`src/rtl/ws2812b_pkg.sv`:
```
// Shared constants and FSM state type for the 8x8 WS2812B matrix driver.
package ws2812b_pkg;
    localparam int NUM_ROWS   = 8;
    localparam int ROW_BITS   = 192;
    localparam int FRAME_BITS = NUM_ROWS * ROW_BITS;

    typedef enum logic [1:0] {
        ST_GAP  = 2'd0,
        ST_LOAD = 2'd1,
        ST_BIT  = 2'd2
    } state_e;
endpackage

```
`src/rtl/ws2812b_bit_encoder.sv`:
```
// Maps one data bit and its position within the bit slot to the WS2812B line level.
module ws2812b_bit_encoder
    import ws2812b_pkg::*;
#(
    parameter int T0H   = 20,
    parameter int T1H   = 40,
    parameter int CNT_W = 14
) (
    input  logic             bit_i,
    input  logic [CNT_W-1:0] slot_cnt_i,
    output logic             level_o
);
    // High for the first T0H/T1H cycles of the slot, low for the rest.
    assign level_o = bit_i ? (slot_cnt_i < CNT_W'(T1H)) : (slot_cnt_i < CNT_W'(T0H));
endmodule

```
`src/rtl/rgb_ws2812b_64_driver.sv`:
```
// Continuously streams a 1536-bit GRB frame (8 rows x 8 LEDs) onto a WS2812B line,
// separated by a low latch gap; an external-active request releases the line.
module rgb_ws2812b_64_driver
    import ws2812b_pkg::*;
#(
    parameter int T_BIT = 63,
    parameter int T0H   = 20,
    parameter int T1H   = 40,
    parameter int T_RST = 15000
) (
    input  logic         clk,
    input  logic         reset_n,
    input  logic [0:191] rgb_data_01,
    input  logic [0:191] rgb_data_02,
    input  logic [0:191] rgb_data_03,
    input  logic [0:191] rgb_data_04,
    input  logic [0:191] rgb_data_05,
    input  logic [0:191] rgb_data_06,
    input  logic [0:191] rgb_data_07,
    input  logic [0:191] rgb_data_08,
    input  logic         rgb_ext_activ,
    output logic         out
);
    localparam int CNT_MAX = (T_RST > T_BIT) ? T_RST : T_BIT;
    localparam int CNT_W   = $clog2(CNT_MAX + 1);
    localparam logic [CNT_W-1:0] GAP_LAST  = CNT_W'(T_RST - 1);
    localparam logic [CNT_W-1:0] SLOT_LAST = CNT_W'(T_BIT - 1);
    localparam logic [10:0]      BIT_LAST  = 11'(FRAME_BITS - 1);

    state_e                  state_q, state_d;
    logic [CNT_W-1:0]        cnt_q, cnt_d;
    logic [10:0]             bit_q, bit_d;
    logic [0:FRAME_BITS-1]   frame_q, frame_d;
    logic                    out_q, out_d;
    logic                    level;

    // The frame register shifts toward index 0, so the current bit is always frame_q[0].
    ws2812b_bit_encoder #(
        .T0H  (T0H),
        .T1H  (T1H),
        .CNT_W(CNT_W)
    ) u_enc (
        .bit_i     (frame_q[0]),
        .slot_cnt_i(cnt_q),
        .level_o   (level)
    );

    always_comb begin
        state_d = state_q;
        cnt_d   = cnt_q;
        bit_d   = bit_q;
        frame_d = frame_q;
        out_d   = 1'b0;
        if (rgb_ext_activ) begin
            state_d = ST_GAP;
            cnt_d   = '0;
            bit_d   = '0;
        end else begin
            case (state_q)
                ST_GAP: begin
                    if (cnt_q == GAP_LAST) begin
                        state_d = ST_LOAD;
                        cnt_d   = '0;
                    end else begin
                        cnt_d = cnt_q + 1'b1;
                    end
                end
                ST_LOAD: begin
                    frame_d = {rgb_data_01, rgb_data_02, rgb_data_03, rgb_data_04,
                               rgb_data_05, rgb_data_06, rgb_data_07, rgb_data_08};
                    cnt_d   = '0;
                    bit_d   = '0;
                    state_d = ST_BIT;
                end
                ST_BIT: begin
                    out_d = level;
                    if (cnt_q == SLOT_LAST) begin
                        cnt_d   = '0;
                        frame_d = frame_q << 1;
                        if (bit_q == BIT_LAST) begin
                            state_d = ST_GAP;
                            bit_d   = '0;
                        end else begin
                            bit_d = bit_q + 1'b1;
                        end
                    end else begin
                        cnt_d = cnt_q + 1'b1;
                    end
                end
                default: state_d = ST_GAP;
            endcase
        end
    end

    always_ff @(posedge clk) begin
        if (!reset_n) begin
            state_q <= ST_GAP;
            cnt_q   <= '0;
            bit_q   <= '0;
            frame_q <= '0;
            out_q   <= 1'b0;
        end else begin
            state_q <= state_d;
            cnt_q   <= cnt_d;
            bit_q   <= bit_d;
            frame_q <= frame_d;
            out_q   <= out_d;
        end
    end

    assign out = out_q;
endmodule

```
`config.mk`:
```
export PLATFORM = asap7
export DESIGN_NAME = rgb_ws2812b_64_driver
export DESIGN_NICKNAME = d
export VERILOG_FILES = /design/src/rtl/ws2812b_pkg.sv /design/src/rtl/ws2812b_bit_encoder.sv /design/src/rtl/rgb_ws2812b_64_driver.sv
export SDC_FILE = /design/constraint.sdc
export NUM_CORES = 2
export LEC_CHECK = 0
export ABC_AREA = 1
export BUFFER_PORTS_ARGS = -buffer_cell BUFx2_ASAP7_75t_R
export CAP_MARGIN = 25
export CORE_AREA = 1 1 58.6 58.8
export CORNER = TC
export CTS_BUF_LIST = BUFx4_ASAP7_75t_R BUFx8_ASAP7_75t_R
export CTS_CLUSTER_DIAMETER = 10
export DETAILED_ROUTE_END_ITERATION = 7
export DIE_AREA = 0 0 59.6 59.8
export PLACE_DENSITY = 0.7
export SETUP_SLACK_MARGIN = 2.0
export SLEW_MARGIN = 20
export SYNTH_ARGS = -nofsm -noshare
export SYNTH_HDL_FRONTEND = slang
export SYNTH_SLANG_ARGS = --single-unit
```
`constraint.sdc`:
```
# times in ps, capacitances in fF
create_clock -name clk -period 310 [get_ports clk]
set_clock_uncertainty 20 [all_clocks]
set_input_delay 62 -clock clk [delete_from_list [all_inputs] [get_ports clk]]
set_output_delay 62 -clock clk [all_outputs]
set_load 2 [all_outputs]
```
# Yosys cells after proc, flatten, opt, wreduce, memory -nomap -nowiden
# Cells that the tools add are included.
dict set report classes {
  magnitude_cmp 2
  addsub 2
  eq_ne 8
  n_mux 13
  n_bitwise 3
  reduce_logical 8
  mul 0
  div_mod_pow 0
  shifts 0
}
# cell count
set op_table {}
lappend op_table {{case mux 1536 bit (2 select lines)} 1}
lappend op_table {{2-to-1 mux 1536 bit} 1}
lappend op_table {{case mux 14 bit (3 select lines)} 1}
lappend op_table {{2-to-1 mux 14 bit} 2}
lappend op_table {{2-to-1 mux 11 bit} 2}
lappend op_table {{case mux 11 bit (2 select lines)} 1}
lappend op_table {{adder 14 x 1 -> 14 bit (second input constant)} 1}
lappend op_table {{equality test 14 bit (second input constant)} 1}
lappend op_table {{equality test 14 x 6 -> 1 bit (second input constant)} 1}
lappend op_table {{< comparator 14 x 5 -> 1 bit (second input constant)} 1}
lappend op_table {{< comparator 14 x 6 -> 1 bit (second input constant)} 1}
lappend op_table {{adder 11 x 1 -> 11 bit (second input constant)} 1}
lappend op_table {{equality test 11 bit (second input constant)} 1}
lappend op_table {{2-to-1 mux 2 bit} 3}
lappend op_table {{inequality test 2 bit (second input constant)} 3}
lappend op_table {{case mux 2 bit (3 select lines)} 1}
lappend op_table {{AND reduction 3 bit} 2}
lappend op_table {{inverter 1 bit} 3}
lappend op_table {{nonzero test 3 bit} 1}
lappend op_table {{OR reduction 3 bit} 1}
lappend op_table {{equality test 2 x 1 -> 1 bit (second input constant)} 1}
lappend op_table {{equality test 2 bit (second input constant)} 1}
lappend op_table {{zero test 2 bit} 1}
lappend op_table {{AND reduction 2 bit} 1}
lappend op_table {{3 further kinds} 3}
dict set report word_totals {
  ramBits 0
  regBits 1564
  wordCells 41
  latchBits 0
  romBits 0
  in_bits 1539
  memories 0
}

# Longest topological paths before layout
dict set report depth {
  depth_word 4
  ltp_mapped 11
  ltp_nobuf 8
}

# By module
# Synthesis repeated with hierarchy kept, for this count alone.
dict set report hier_totals {
  cells_unflattened 12007
  hier_area_um2 1472.493
}
# mod cells_per_inst n_inst area_each_um2
set modules_own_cells {}
lappend modules_own_cells {rgb_ws2812b_64_driver 11993 1 1471.224}
lappend modules_own_cells {ws2812b_bit_encoder 14 1 1.268}

# Worst setup path before layout
# No wires, ideal clock.
dict set report synth_path {
  kind {register -> register}
  from {register state_q[0]}
  to {register frame_q[835] in the netlist's numbering}
  arrival_time_ps 300.1
  synth_period_minus_slack_ps 340.4
  slack_ps -30.4
  n_path_buf 4
  setup_time_ps 20.3
  stages_incl_launch_ff 11
  cell_sequence {DFFHQNx1 > NOR2x1 > INVx2 > NAND2x1 > NAND3x1 > BUFx6f > BUFx12f > BUFx12f > BUFx6f > OAI21x1 > NOR2x2}
}
dict set report synth_between {
  elab_chain_len 3
}
# item line
set synth_lines {}
lappend synth_lines {{from (decl)} rgb_ws2812b_64_driver.sv:30} ;# state_e state_q, state_d;
lappend synth_lines {{from (signal assigned)} rgb_ws2812b_64_driver.sv:103} ;# state_q <= state_d;
lappend synth_lines {{equality test 2 bit or equality test 2 x 1 -> 1 bit (tied branches)} rgb_ws2812b_64_driver.sv:59} ;# case (state_q)
lappend synth_lines {{inequality test 2 bit (no source line) or nonzero test 2 bit (tied branches)} n/a}
lappend synth_lines {{AND reduction 3 bit (no source line)} n/a}
lappend synth_lines {{to (signal assigned)} rgb_ws2812b_64_driver.sv:106} ;# frame_q <= frame_d;
lappend synth_lines {{to (decl)} rgb_ws2812b_64_driver.sv:33} ;# logic [0:FRAME_BITS-1] frame_q, frame_d;
# Parallel ways exist; a longest one is shown, timed or not.
# A chain may end at the register's enable or synchronous reset.

# Worst setup path in the final report
dict set report layout_path {
  from {register state_q[0]}
  to {register frame_q[696] in the netlist's numbering}
}
# The elaborated chain is that of the path after synthesis.

==> results.md <==
* Area delta synth->final at 45.62%
* Via density at 7.051
* Pre-CTS setup slack at -54.54 ps
* Clock Latency Late Sink at 130 ps
* Placement Cell Area at between 0.001 and 0.0015 sq mm
* Die X at between 50 and 60 um
* Max-slew violation count at 0
* Placer congestion estimate at about 0.6
* RSZ-0062 raised after global routing: true
* Area of the mapped netlist at around 0.0013 sq mm
* DRC at 0
* Setup_tns at -68238 ps
* Clock tree buffer depth at 4
* Setup ws final at -99.83 ps
* Wire length on M4 at about 7400 um
* Count of final hold-check violations at 39
* Multi-input logic area at about 740 sq um
* IO Count at ~1500
* Worst EP required at roughly 400 ps
* Port bufs at between 1500 and 2000
* Critical path class: reg2reg
* First DRT Iteration DRCs at around 2800
* M2 wire length at between 10000 and 15000 um
* First-pass GRT wire length at just over 50000 um
* Total congestion overflow at 0
* FMAX at around 2.4 GHz
* Clock sinks at about 1600
* Tcrit/Tclk final at 132.2%
* Mean Syn Cell Area at between 0.1 and 0.15 sq um
* Crit-path max FO at 93
* Syn Inst Count at between 10000 and 15000
* Routed length per instance at ~2.5 um
* Failing checks: hold timing, setup timing
* FF/Latch Area at around 460 sq um
* Final Cell Area at roughly 0.0019 sq mm
* Antenna cells at 0
* Vias in the first global route at between 90000 and 100k
* Die area at between 0.003 and 0.004 sq mm
* Post-route ant nets at 0
* Top cell type's share of synthesized area at approximately 35%
* Max Cap Violations at 0
* Most frequent cells in the layout: 7049 x BUFx2, 3005 x NOR2x1, 1563 x DFFHQNx1, 1548 x OAI21x1, 1540 x AO21x1
* Post-layout minimum cycle time at around 410 ps
* Worst Path Arrival at approximately 510 ps
* Max_slew headroom at 8.886%
* Outcome: complete, but fails checks
* Worst slew pin tran at 291.6 ps
* Initial core utilization at about two fifths
* Wire length on M3 at about 22000 um
* Hold Slack at -3.523 ps
* GRT Resource Usage Total at approximately 11%
* CP Launch Type: register
* Clock-pin slew on the worst setup and hold paths at 16 ps
* Mapped Nets at about 12000
* Number of synthesized register bits at about 1600
* Power Density at around 7500 mW/mm^2
* Yosys warns at 1
* Die Ht at approximately 60 um
* Drt pass-1 iters at 5
* P_leak at approximately 1800 nW
* Netlist cell types at 31
* CTS tree: built
* H-tree Lvls at 4
* Crit. End Element: register
* Synth top area cells: DFFHQNx1 35%, NOR2x1 20%, OAI21x1 14%, AND2x2 10%, AO21x1 10%
* Largest net degree at the start of global routing at between 100 and 150
* Nets at 18800
* Number of CTS-inserted buffers at around 200
* Routed via count at about 130k
* Seq/Total Area, Yosys at a little over a third
* # setup viols final at roughly 1500
* Core ar. at roughly 0.0033 sq mm
* Fillers at ~12000
* Area leader, netlist: DFFHQNx1
* Top sig layer: M7
* Worst vdd ir at 4286 uV
* Post-Route WL at about 45000 um
* Most common cell after layout, fill and taps aside: BUFx2
* Pwr Total at ~0.014 W
* Fraction of layout cells with a size suffix above 1 at a little under three fifths
* Worst Hold Class: in2reg
* CTS root buffer: BUFx8
* Std cell rows at roughly 210
* DP HPWL at ~25000 um
==> cell type report <==
type | count | share of cell area [%]
sequential | 1564 | 24.33
clock buffer | 322 | 2.749
timing repair buffer | 7639 | 32.11
inverter | 33 | 0.08089
multi-input combinational | 7826 | 39.56
tap | 641 | 0.9971
clock inverter | 27 | 0.1664
==> kinds of logic after synthesis <==
logic type	share of synthesized area (%)
buf+inv	7.301
simple gates	32.56
flops	35.43
compound gates	24.68
xor+xnor	0.03738
==> what timing repair did <==
| item | in CTS | in global routing |
|---|---|---|
| cloned | 16 | 24 |
| endpoints found under the hold margin | 1547 | 1542 |
| hold buffers | 2501 | 3010 |
| setup buffers | 4 | 23 |
| pin swaps | 5 | 16 |
| setup endpoints to repair | 1535 | 1537 |
| gates resized for setup | 139 | 180 |
==> final timing paths <==
path | startpoint | endpoint | slack, ps | cells after the start
hold reg to reg | bit_q[8] | bit_q[8] | 47 | 2
setup reg to reg | state_q[0] | frame_q[696] | -100 | 8
hold / removal | rgb_data_01[95] | frame_q[95] | -4 | 6
setup / recovery | state_q[0] | frame_q[696] | -100 | 8
==> cells in the mapped netlist, drive strengths merged <==
master,number
OR2,1
AO22,1
NOR3,4
INV,33
OA21,9
NAND3,5
AND2,1541
AO21,1540
AND4,6
OR3,8
NOR2,3112
OAI21,1548
DFFHQN,1564
OA211,1
BUF,854
NAND2,32
XOR2,3
AOI21,9
AOI22,1
AND3,5
==> stage by stage <==
stage	util [%]	cells	hold WS, ps
global placement	42.06	12130	46.92
detailed placement	42.06	12130	46.79
global route	56.62	18050	-21.07
floorplan	-	10280	44.46
CTS	49.52	15000	-62.39
finish	56.62	18050	-3.523
==> per-layer routing <==
metal / vias up / global-route usage [%]
M5: 56 / 3.535
M4: 2263 / 5.039
M7: - / 0
M2: 65150 / 25.46
M3: 12590 / 20.60
M1: 47210 / -
M6: 12 / 0.02920
==> worst max-delay path, cell delays in order, from the launching register on <==
cell	delay (ps)
DFFHQNx2	72
NAND2x2	27
BUFx6f	28
BUFx3	22
BUFx10	31
NOR2x1	57
AO21x1	37
OAI21x1	16
NOR2x1	14
==> sequential cells by signal, summed over array words and instances (netlist names) <==
| name | cells |
|---|---|
| cnt_q | 14 |
| frame_q | 1536 |
| out | 1 |
| state_q | 2 |
| bit_q | 11 |
==> power breakdown <==
part	switching, W	internal, W	leakage [nW]	total, W
Sequential	0.000000231	0.00599	342	0.00599
Clock	0.00240	0.00319	71.6	0.00559
Combinational	0.00105	0.00150	1370	0.00255
Total	0.00345	0.0107	1790	0.0141
Power figures use the tool's default switching activity.
